--- src/rtl/ctrl_bubble_stage.sv ---
// Decode->execute control register with stall, flush and load-use bubbles.
// Optional saturating bubble counter when BUBBLE_STATS_EN is defined.
module ctrl_bubble_stage #(
    parameter int unsigned       CTRL_W        = 8,
    parameter int unsigned       BUBBLE_CYCLES = 1,
    parameter logic [CTRL_W-1:0] KILL_MASK     = {CTRL_W{1'b1}},
    parameter int unsigned       STAT_W        = 16
) (
    input  logic              clock,
    input  logic              reset,
    input  logic [CTRL_W-1:0] ctrl_in,
    input  logic              valid_in,
    input  logic              stall,
    input  logic              flush,
    input  logic              hazard,
    output logic [CTRL_W-1:0] ctrl_out,
    output logic              valid_out,
    output logic              hold_upstream,
    output logic [STAT_W-1:0] bubble_cnt
);

    typedef enum logic [0:0] {
        IDLE   = 1'b0,
        BUBBLE = 1'b1
    } state_t;

    localparam logic [3:0] REMAIN_INIT = 4'(BUBBLE_CYCLES - 1);

    state_t            state;
    state_t            stateNext;
    logic [3:0]        remain;
    logic [3:0]        remainNext;
    logic [CTRL_W-1:0] ctrlNext;
    logic              validNext;
    logic [CTRL_W-1:0] bubbleVal;
    logic              loadBubble;

    logic doFlush;
    logic doHold;
    logic doStep;
    logic doAccept;
    logic doLoad;

    assign bubbleVal = ctrl_in & ~KILL_MASK;

    // Exactly one action per edge; flush > stall > bubble > load.
    assign doFlush  = flush;
    assign doHold   = ~flush & stall;
    assign doStep   = ~flush & ~stall & (state == BUBBLE);
    assign doAccept = ~flush & ~stall & (state == IDLE) & hazard;
    assign doLoad   = ~flush & ~stall & (state == IDLE) & ~hazard;

    always_comb begin
        stateNext  = state;
        remainNext = remain;
        ctrlNext   = ctrl_out;
        validNext  = valid_out;
        loadBubble = 1'b0;
        unique case (1'b1)
            doFlush: begin
                ctrlNext   = bubbleVal;
                validNext  = 1'b0;
                stateNext  = IDLE;
                remainNext = 4'd0;
            end
            doHold: begin
            end
            doStep: begin
                ctrlNext   = bubbleVal;
                validNext  = 1'b0;
                loadBubble = 1'b1;
                remainNext = (remain == 4'd0) ? 4'd0 : remain - 4'd1;
                if (remain <= 4'd1) begin
                    stateNext = IDLE;
                end
            end
            doAccept: begin
                ctrlNext   = bubbleVal;
                validNext  = 1'b0;
                loadBubble = 1'b1;
                remainNext = REMAIN_INIT;
                stateNext  = (REMAIN_INIT != 4'd0) ? BUBBLE : IDLE;
            end
            doLoad: begin
                ctrlNext  = ctrl_in;
                validNext = valid_in;
            end
            default: begin
            end
        endcase
    end

    always_ff @(posedge clock or posedge reset) begin
        if (reset) begin
            state     <= IDLE;
            remain    <= 4'd0;
            ctrl_out  <= '0;
            valid_out <= 1'b0;
        end else begin
            state     <= stateNext;
            remain    <= remainNext;
            ctrl_out  <= ctrlNext;
            valid_out <= validNext;
        end
    end

    // Upstream already obeys stall directly, so stall alone does not hold it.
    assign hold_upstream = ~flush
        & ((state == BUBBLE) | ((state == IDLE) & hazard & ~stall));

`ifdef BUBBLE_STATS_EN
    logic [STAT_W-1:0] statCnt;

    always_ff @(posedge clock or posedge reset) begin
        if (reset) begin
            statCnt <= '0;
        end else if (loadBubble && (statCnt != {STAT_W{1'b1}})) begin
            statCnt <= statCnt + 1'b1;
        end
    end

    assign bubble_cnt = statCnt;
`else
    logic unusedStat;
    assign unusedStat = loadBubble;
    assign bubble_cnt = '0;
`endif

endmodule

--- config.mk ---
export PLATFORM = ihp-sg13g2
export DESIGN_NAME = ctrl_bubble_stage
export DESIGN_NICKNAME = d
export VERILOG_FILES = /design/src/rtl/ctrl_bubble_stage.sv
export SDC_FILE = /design/constraint.sdc
export NUM_CORES = 1
export LEC_CHECK = 0
export BUFFER_PORTS_ARGS = -buffer_cell sg13g2_buf_4
export CORE_AREA = 18 18 81 84
export CTS_BUF_LIST = sg13g2_buf_4 sg13g2_buf_8
export CTS_CLUSTER_SIZE = 4
export DETAILED_ROUTE_END_ITERATION = 8
export DIE_AREA = 0 0 99 102
export PLACE_DENSITY = 0.51
export SLEW_MARGIN = 40
export SYNTH_ARGS = -nofsm -noshare
export SYNTH_HDL_FRONTEND = slang
export SYNTH_SLANG_ARGS = --single-unit
--- constraint.sdc ---
create_clock -name clock -period 0.88 [get_ports clock]
set_input_delay 0 -clock clock [delete_from_list [all_inputs] [get_ports clock]]
set_output_delay 0 -clock clock [all_outputs]
set_load 0.03 [all_outputs]
==> results of run 1 <==
[worst min-delay path, stage by stage]
cell,delay (ns)
buf_4,0.06
nand2b_1,0.03
o21ai_1,0.05
[cell type report]
class | instances | area share (%)
Clock buffer | 3 | 3.40
Sequential cell | 9 | 34.4
Timing Repair Buffer | 28 | 28.9
Multi-Input combinational cell | 29 | 22.9
Inverter | 2 | 0.850
Tie cell | 16 | 9.07
Clock inverter | 1 | 0.425
[cell families after synthesis]
group / after synthesis / share of synthesized area [%]
flip-flops: 9 / 48.6
buffers and inverters: 20 / 18.2
other: 1 / 0.800
AND/OR/NAND/NOR: 20 / 23.4
AO/OA/AOI/OAI: 9 / 9.00
[power breakdown]
group / internal [mW] / switching [mW]
clock: 0.128 / 0.0896
sequential: 0.571 / 0.00520
combinational: 0.0646 / 0.0916
total: 0.764 / 0.186
[registers in the layout (all words and copies together) (netlist names)]
| register | count |
|---|---|
| valid_out | 1 |
| ctrl_out | 8 |
[through the flow]
step	setup WS, ns	utilization, %	power [mW]	cells
after detailed placement	0.273	30.7	0.738	84
after global routing	0.243	31.9	0.988	88
after CTS	0.306	31.9	0.957	88
after global placement	0.299	30.7	0.738	84
after floorplan	0.364	-	0.690	74
final	0.319	31.9	0.950	88
[synth_stat cells]
master,instances,area [µm²]
tielo,1,7.26
buf_8,1,23.6
o21ai_1,9,81.6
or2_1,1,9.07
nor2_1,1,7.26
nand2b_1,9,81.6
inv_1,2,10.9
nand3b_1,9,114
buf_1,16,116
dfrbpq_1,9,441
buf_4,1,14.5
[cell usage in the layout, fill, tap and decap left out]
cell type	n
buf_4	26
tielo	16
nand2b_1	9
nand3b_1	9
o21ai_1	9
dfrbpq_1	9
buf_1	5
inv_1	3
or2_1	1
nor2_1	1
[layer usage]
layer   share of wire [%]  routed length [µm]  vias up  track usage (%)
Metal1                  -                   -      229                -
Metal2                 45                 953      164             6.77
Metal3                 55                1170        2             5.61
Metal4               0.23                   5        0                0
Metal5                  0                   0        -                0
[path summary, 6_finish.rpt]
kind | end | slack [ns] | cells after the start | from
worst max-delay path | hold_upstream | 0.32 | 5 | flush
worst min-delay path | ctrl_out[6] | 0.004 | 3 | ctrl_in[6]
worst max register to register | ctrl_out[0] | 0.41 | 2 | ctrl_out[0]
worst min register to register | ctrl_out[6] | 0.31 | 2 | ctrl_out[6]
max in group asynchronous | ctrl_out[3] | 0.55 | 3 | reset
min in group asynchronous | ctrl_out[6] | 0.12 | 2 | reset
==> qor.yml, run 1 <==
global_route:
  grt_use_total_pct: 3.08
  antenna_found_initial: 0
  gr-total-overflow: 0
  grt_max_degree: 9
  grt_pass1_vias: 484
  grt_pass1_wl_um: 3230
worst_setup_path:
  crit_top_cell: "buf_4"
  slowest_delay_ns: 0.15
  path_class: "input pin to primary output"
  worst-path-buf-inv: 3
  required_ns: 0.88
  critPathCaptureType: "primary output"
  slowest_stage: "buf_1"
  path_max_fanout: 8
  cp_cell_sequence: "buf_4 -> or2_1 -> buf_1 -> nor2_1 -> buf_4"
  cp.arrival_ns: 0.56
  cp-start-kind: "input pin"
  path_delay_family: "buffers and inverters"
sta:
  period_share_pct: 63.7
  finalHoldViolations: 0
  rsz0062_at_grt: "false"
  fin_crit_ns: 0.561
  slew_headroom_pct: 93.6
  skew_ns: 0
  fanout_violations: 0
  slew_viol_final: 0
  final-setup-viol-count: 0
  tns_ns: 0
  holdWs_ns: 0.00375
  max_freq_mhz: 1780
  worst_slew_pin_slew_ns: 0.159
floorplanning:
  pin_count: 40
  tapCellCount: 0
  coreArea_um2: 4010
  start_util_pct: 22.6
  rows: 17
  die_area_um2: 10100
  die_h_um: 102
  die_w_um: 99
yosys:
  yosysWarningCount: 1
  ys_seq_area_share_pct: 48.6
  netlist_area_um2: 907
  ys_ff_latch: 9
  ys_types: 11
  synthCells: 59
  synth_area_per_cell_um2: 15.4
cts:
  htree_num_levels: 1
  clk_latency_ns: 0.16
  ctsResizeCount: 0
  ctsHoldBuffers: 0
  cts_made_buffers: 3
  clockBufferDepth: 2
  cts_root_buf: "buf_4"
  cts_sinks: 9
  cts_setup_buffers: 0
  cts_tree: "built"
  path_clk_slew_ns: 0.04
route:
  route.vias.total: 395
  dr.first_iter.drc_count: 17
  via_per_inst: 4.49
  routed_wl_um: 2130
  first_pass_iters: 4
  ant_nets: 0
  drc_errors: 0
  routedWlPerCell_um: 24.2
placed_design:
  dp_hpwl_um: 1840
  gp_congestion: 0.508
  placed_area_um2: 1230
  port_buffers: 23
final_layout:
  area_growth_pct: 41.2
  stdcell_area_um2: 1280
  multi_input_area_um2: 294
  nets: 103
  fill_cells: 284
  n_antenna_cell: 0
  register_area_um2: 441
  drive_gt1_share_pct: 29.5
flow_run:
  cap_violations: 0
pwr:
  powerDensity_nw_per_um2: 742
  irDropWorstVdd_v: 0.00823
  power.leakage_nw: 175
status:
  outcome: "finished, final reports clean"
worst_hold_path:
  worst_hold_path_type: "input pin to register"
Power figures use the tool's default switching activity.
==> run 2: changes to the inputs <==
==> constraint.sdc (replaced) <==
create_clock -name clock -period 0.8 [get_ports clock]
set_input_delay 0 -clock clock [delete_from_list [all_inputs] [get_ports clock]]
set_output_delay 0 -clock clock [all_outputs]
set_load 0.03 [all_outputs]
==> qor.yml, run 2 (synthesized netlist as in run 1, its figures left out) <==
worst_setup_path:
  worst-path-buf-inv: 3  # unchanged
  slowest_stage: "buf_1"  # unchanged
  path_max_fanout: 8  # unchanged
  critPathCaptureType: "primary output"  # unchanged
  path_delay_family: "buffers and inverters"  # unchanged
  path_class: "input pin to primary output"  # unchanged
  slowest_delay_ns: 0.15  # about the same
  cp-start-kind: "input pin"  # unchanged
  cp_cell_sequence: "buf_4 -> or2_1 -> buf_1 -> nor2_1 -> buf_4"  # unchanged
  cp.arrival_ns: 0.56  # about the same
  crit_top_cell: "buf_4"  # unchanged
  required_ns: 0.80  # was 0.88 ns
floorplanning:
  die_w_um: 99  # unchanged
  coreArea_um2: 4010  # unchanged
  start_util_pct: 22.6  # unchanged
  die_area_um2: 10100  # unchanged
  tapCellCount: 0  # unchanged
  die_h_um: 102  # unchanged
  pin_count: 40  # unchanged
  rows: 17  # unchanged
final_layout:
  nets: 103  # unchanged
  final_common_cell: "buf_4"  # unchanged
  n_antenna_cell: 0  # unchanged
  area_growth_pct: 41.4  # was 41.2%
  top_register: "ctrl_out"  # unchanged
  stdcell_area_um2: 1280  # about the same
  fin_cells: 88  # unchanged
  drive_gt1_share_pct: 30.7  # was 29.5%
  largestRegisters: "ctrl_out (8), valid_out (1)"  # unchanged
  largest_register_ff_count: 8  # unchanged
  layout_common_cells: "buf_4, tielo"  # unchanged
sta:
  max_freq_mhz: 1790
  slew_headroom_pct: 93.9  # was 93.6%
  fin_crit_ns: 0.558
  rsz0062_at_grt: "false"  # unchanged
  slew_viol_final: 0  # unchanged
  final-setup-viol-count: 0  # unchanged
  period_share_pct: 69.8
  fanout_violations: 0  # unchanged
  finalHoldViolations: 0  # unchanged
  worst_slew_pin_slew_ns: 0.154  # was 0.159 ns
  tns_ns: 0  # unchanged
  skew_ns: 0  # unchanged
route:
  dr.first_iter.drc_count: 20  # was 17
  via_per_inst: 4.56  # was 4.49
  ant_nets: 0  # unchanged
  first_pass_iters: 4  # unchanged
  route.vias.total: 401  # was 395
  routedWlPerCell_um: 24.2  # about the same
  drc_errors: 0  # unchanged
  routed_wl_um: 2130  # about the same
placed_design:
  port_buffers: 23  # unchanged
  dp_hpwl_um: 1840  # about the same
  placed_area_um2: 1230  # about the same
  dp.cells: 84  # unchanged
  gp_congestion: 0.507  # was 0.508
cts:
  cts_sinks: 9  # unchanged
  ctsResizeCount: 0  # unchanged
  htree_num_levels: 1  # unchanged
  ctsHoldBuffers: 0  # unchanged
  cts_made_buffers: 3  # unchanged
  cts_root_buf: "buf_4"  # unchanged
  cts_tree: "built"  # unchanged
  path_clk_slew_ns: 0.04  # about the same
  clockBufferDepth: 2  # unchanged
  clk_latency_ns: 0.16  # about the same
  cts_setup_buffers: 0  # unchanged
flow_run:
  cap_violations: 0  # unchanged
global_route:
  grt_max_degree: 9  # unchanged
  antenna_found_initial: 0  # unchanged
  grt_pass1_wl_um: 3330  # was 3230 µm
  gr-total-overflow: 0  # unchanged
  grt_use_total_pct: 3.17  # was 3.08%
  grt_pass1_vias: 507  # was 484
pwr:
  powerDensity_nw_per_um2: 815  # was 742 nW/µm²
  fin_total_pwr_mw: 1.05  # was 0.950 mW
  irDropWorstVdd_v: 0.00478  # was 0.00823 V
  power.leakage_nw: 176  # was 175 nW
worst_hold_path:
  worst_hold_path_type: "input pin to register"  # unchanged
status:
  outcome: "finished, final reports clean"  # unchanged
==> run 2: changes by cell type in the layout (fill, tap and decap cells not counted) <==
cell | previous run | this run
buf_1 | 5 | 4
buf_2 | 0 | 1
==> run 2: worst paths after layout <==
kind / startpoint / endpoint / slack [ns] / cells after the start
max: flush / hold_upstream / 0.24 / 5
min reg2reg: ctrl_out[0] / ctrl_out[0] / 0.30 / 2
max reg2reg: ctrl_out[4] / ctrl_out[4] / 0.34 / 2
min: ctrl_in[6] / ctrl_out[6] / 0.006 / 3
max in group asynchronous: reset / ctrl_out[3] / 0.52 / 3
min in group asynchronous: reset / ctrl_out[5] / 0.12 / 2
==> run 2: worst reg2reg max path, stage by stage, from the launching register on <==
cell and delay [ns]:
dfrbpq_1 0.19, nand3b_1 0.10, o21ai_1 0.05
==> run 2: report_power, final <==
group / internal, mW / switching [mW]
registers: 0.628 / 0.00578
clock network: 0.141 / 0.0986
logic: 0.0716 / 0.100
==> run 2: metal layers <==
layer	vias to the layer above	wire, µm	GRT usage [%]	part of all wire [%]
Metal3	2	1180	5.91	55
Metal5	-	0	0	0
Metal4	0	6	0	0.28
Metal2	169	947	6.82	44
Metal1	230	-	-	-
==> run 2: cell type report <==
cell class	instances	area, µm²
flip-flops and latches	9	441
inverters	2	10.9
clock buffers	3	43.5
fillers	279	2730
clock inverters	1	5.44
repair buffers	28	372
tie cells	16	116
multi-input cells	29	294
==> run 2: stage by stage <==
step                hold slack (ns)  util [%]  setup WS [ns]
floorplan                     0.109         -          0.284
global placement              0.178      30.8          0.218
detailed placement            0.179      30.8          0.195
CTS                         0.00272      32.0          0.227
global route                0.00862      32.0          0.164
finish                      0.00644      32.0          0.242
==> run 3: changes to the inputs <==
--- a/config.mk
+++ b/config.mk
@@ -5,13 +5,14 @@
 export SDC_FILE = /design/constraint.sdc
 export NUM_CORES = 1
 export LEC_CHECK = 0
+export ABC_AREA = 1
 export BUFFER_PORTS_ARGS = -buffer_cell sg13g2_buf_4
 export CORE_AREA = 18 18 81 84
 export CTS_BUF_LIST = sg13g2_buf_4 sg13g2_buf_8
 export CTS_CLUSTER_SIZE = 4
 export DETAILED_ROUTE_END_ITERATION = 8
 export DIE_AREA = 0 0 99 102
-export PLACE_DENSITY = 0.51
+export PLACE_DENSITY = 0.53
 export SLEW_MARGIN = 40
 export SYNTH_ARGS = -nofsm -noshare
 export SYNTH_HDL_FRONTEND = slang
==> qor.yml, run 3 <==
status:
  outcome: "finished, final reports clean"  # unchanged
yosys:
  synth_top_area_share_pct: 44.3  # was 48.6%
  yosys.area_share.simple_pct: 30.8  # was 23.4%
  synthXorXnorAreaFrac_pct: 0  # unchanged
  synth_comb_area_leader: "simple AND/OR/NAND/NOR gates"  # unchanged
  netlist_top_cells_count: "nand2_1, buf_1, inv_1"  # was buf_1, dfrbpq_1, nand2b_1, nand3b_1, o21ai_1
  synthCells: 78  # was 59
  synth_compound_area_share_pct: 0  # was 9.00%
  ys_seq_area_share_pct: 44.3  # was 48.6%
  synth_area_per_cell_um2: 12.7  # was 15.4 µm²
  synth.largest_area_cell: "dfrbpq_1"  # unchanged
  post_synth_mux_area_share_pct: 0  # unchanged
  netlist_area_um2: 994  # was 907 µm²
  yosysWarningCount: 1  # unchanged
  ys_ff_latch: 9  # unchanged
  ys_types: 11  # unchanged
  synth_area_leaders: "dfrbpq_1, nand2_1, buf_1"  # was dfrbpq_1, buf_1, nand3b_1
  synth_most_common_cell: "nand2_1"  # was buf_1
  ys.flop_type: "dfrbpq_1"  # unchanged
placed_design:
  dp.cells: 104  # was 84
  gp_congestion: 0.510  # was 0.507
  port_buffers: 23  # unchanged
  dp_hpwl_um: 1930  # was 1840 µm
worst_setup_path:
  cp_cell_sequence: "buf_4"  # was buf_4 -> or2_1 -> buf_1 -> nor2_1 -> buf_4
  slowest_delay_ns: 0.20  # was 0.15 ns
  worst-path-buf-inv: 1  # was 3
  path_max_fanout: 2  # was 8
  cp-start-kind: "register"  # was input pin
  path_delay_family: "flip-flops"  # was buffers and inverters
  slowest_stage: "dfrbpq_1"  # was buf_1
  cp.arrival_ns: 0.48  # was 0.56 ns
  required_ns: 0.80  # about the same
  path_class: "register to primary output"  # was input pin to primary output
  critPathCaptureType: "primary output"  # unchanged
sta:
  final-setup-viol-count: 0  # unchanged
  slew_viol_final: 0  # unchanged
  fanout_violations: 0  # unchanged
  skew_ns: 0  # unchanged
  tns_ns: 0  # unchanged
  holdWs_ns: 0.0507  # was 0.00644 ns
  slew_headroom_pct: 91.7  # was 93.9%
  worst_slew_pin_slew_ns: 0.207  # was 0.154 ns
  period_share_pct: 59.8  # was 69.8%
  finalHoldViolations: 0  # unchanged
  fin_crit_ns: 0.478  # was 0.558 ns
  rsz0062_at_grt: "false"  # unchanged
  max_freq_mhz: 2090  # was 1790 MHz
final_layout:
  top_register: "ctrl_out"  # unchanged
  largestRegisters: "ctrl_out (8), valid_out (1)"  # unchanged
  layout_common_cells: "buf_4, nand2_1, tielo"  # was buf_4, tielo
  fin_cells: 108  # was 88
  n_antenna_cell: 0  # unchanged
  drive_gt1_share_pct: 26.9  # was 30.7%
  area_growth_pct: 36.9  # was 41.4%
  fill_cells: 280  # was 279
  final_common_cell: "buf_4"  # unchanged
  nets: 123  # was 103
  largest_register_ff_count: 8  # unchanged
floorplanning:
  tapCellCount: 0  # unchanged
  die_area_um2: 10100  # unchanged
  die_w_um: 99  # unchanged
  start_util_pct: 24.8  # was 22.6%
  pin_count: 40  # unchanged
  die_h_um: 102  # unchanged
  coreArea_um2: 4010  # unchanged
  rows: 17  # unchanged
cts:
  clk_latency_ns: 0.16  # about the same
  htree_num_levels: 1  # unchanged
  ctsHoldBuffers: 0  # unchanged
  ctsResizeCount: 0  # unchanged
  path_clk_slew_ns: 0.04  # about the same
  cts_setup_buffers: 0  # unchanged
  clockBufferDepth: 2  # unchanged
  cts_tree: "built"  # unchanged
  cts_root_buf: "buf_4"  # unchanged
  cts_sinks: 9  # unchanged
  cts_made_buffers: 3  # unchanged
route:
  dr_wl_metal3_um: 1040  # was 1180 µm
  route.vias.total: 456  # was 401
  via_per_inst: 4.22  # was 4.56
  wirelength_metal2_um: 1120  # was 947 µm
  ant_nets: 0  # unchanged
  routed_wl_um: 2160  # was 2130 µm
  wl_metal4_um: 0  # was 6 µm
  first_pass_iters: 2  # was 4
  routedWlPerCell_um: 20.0  # was 24.2 µm
  drc_errors: 0  # unchanged
  highest_layer: "Metal3"  # was Metal4
  dr.first_iter.drc_count: 34  # was 20
pwr:
  power.share.clock_pct: 22.6  # was 22.9%
  fin_total_pwr_mw: 1.07  # was 1.05 mW
  p_int_mw: 0.846  # was 0.841 mW
  irDropWorstVdd_v: 0.00271  # was 0.00478 V
  p_comb_share_pct: 17.4  # was 16.4%
  pwr-share-seq_pct: 59.9  # was 60.6%
  powerDensity_nw_per_um2: 788  # was 815 nW/µm²
  netSwitchingPower_mw: 0.227  # was 0.205 mW
  swShare_pct: 21.1  # was 19.6%
  power.leakage_nw: 171  # was 176 nW
global_route:
  gr-total-overflow: 0  # unchanged
  grt_use_total_pct: 3.33  # was 3.17%
  grt_pass1_vias: 531  # was 507
  grt_max_degree: 9  # unchanged
  antenna_found_initial: 0  # unchanged
  grt_pass1_wl_um: 3540  # was 3330 µm
worst_hold_path:
  worst_hold_path_type: "input pin to register"  # unchanged
flow_run:
  cap_violations: 0  # unchanged
## run 3: changes by cell type after synthesis, moves of 9 or more
cell      previous run  this run
nand2b_1             9         0
nand2_1              0        18
o21ai_1              9         0
nand3_1              0         9
inv_1                2        11
nand3b_1             9         0
nor2_1               1        10
## run 3: per-stage QoR
step / area (µm²) / worst slack, ns / util, %
after floorplan: 1100 / 0.328 / -
after global placement: 1310 / 0.212 / 32.7
after detailed placement: 1310 / 0.206 / 32.7
after CTS: 1360 / 0.306 / 33.9
after global routing: 1360 / 0.278 / 33.9
final: 1360 / 0.322 / 33.9
## run 3: path summary, 6_finish.rpt
| check | cells after the start | endpoint | from | slack [ns] |
|---|---|---|---|---|
| max | 1 | ctrl_out[4] | ctrl_out[4] | 0.32 |
| min in group asynchronous | 2 | ctrl_out[7] | reset | 0.20 |
| max reg2reg | 2 | ctrl_out[4] | ctrl_out[4] | 0.38 |
| min reg2reg | 2 | ctrl_out[1] | ctrl_out[1] | 0.30 |
| min | 5 | ctrl_out[1] | ctrl_in[1] | 0.05 |
| max in group asynchronous | 3 | ctrl_out[5] | reset | 0.48 |
## run 3: area by class of cell
type	instances	area [µm²]	area share (%)
Inverter	12	78.0	5.73
Multi-Input combinational cell	39	307	22.5
Clock inverter	1	5.44	0.400
Tie cell	16	116	8.53
Timing Repair Buffer	28	370	27.2
Clock buffer	3	43.5	3.20
Sequential cell	9	441	32.4
## run 3: power by group through the flow
stage / Combinational (mW) / Clock [mW] / Sequential [mW]
after floorplan: 0.110 / 0 / 0.669
after global placement: 0.186 / 0 / 0.651
after detailed placement: 0.187 / 0 / 0.650
after CTS: 0.187 / 0.246 / 0.644
after global routing: 0.207 / 0.271 / 0.645
final: 0.187 / 0.243 / 0.643
## run 3: cells by family after synthesis
group / count (synthesis)
other: 1
buffers and inverters: 29
AND/OR/NAND/NOR: 39
flip-flops: 9
## run 3: layer usage
layer	track usage, %	vias to the layer above
Metal3	6.02	0
Metal5	0	-
Metal1	-	269
Metal4	0	0
Metal2	7.38	187
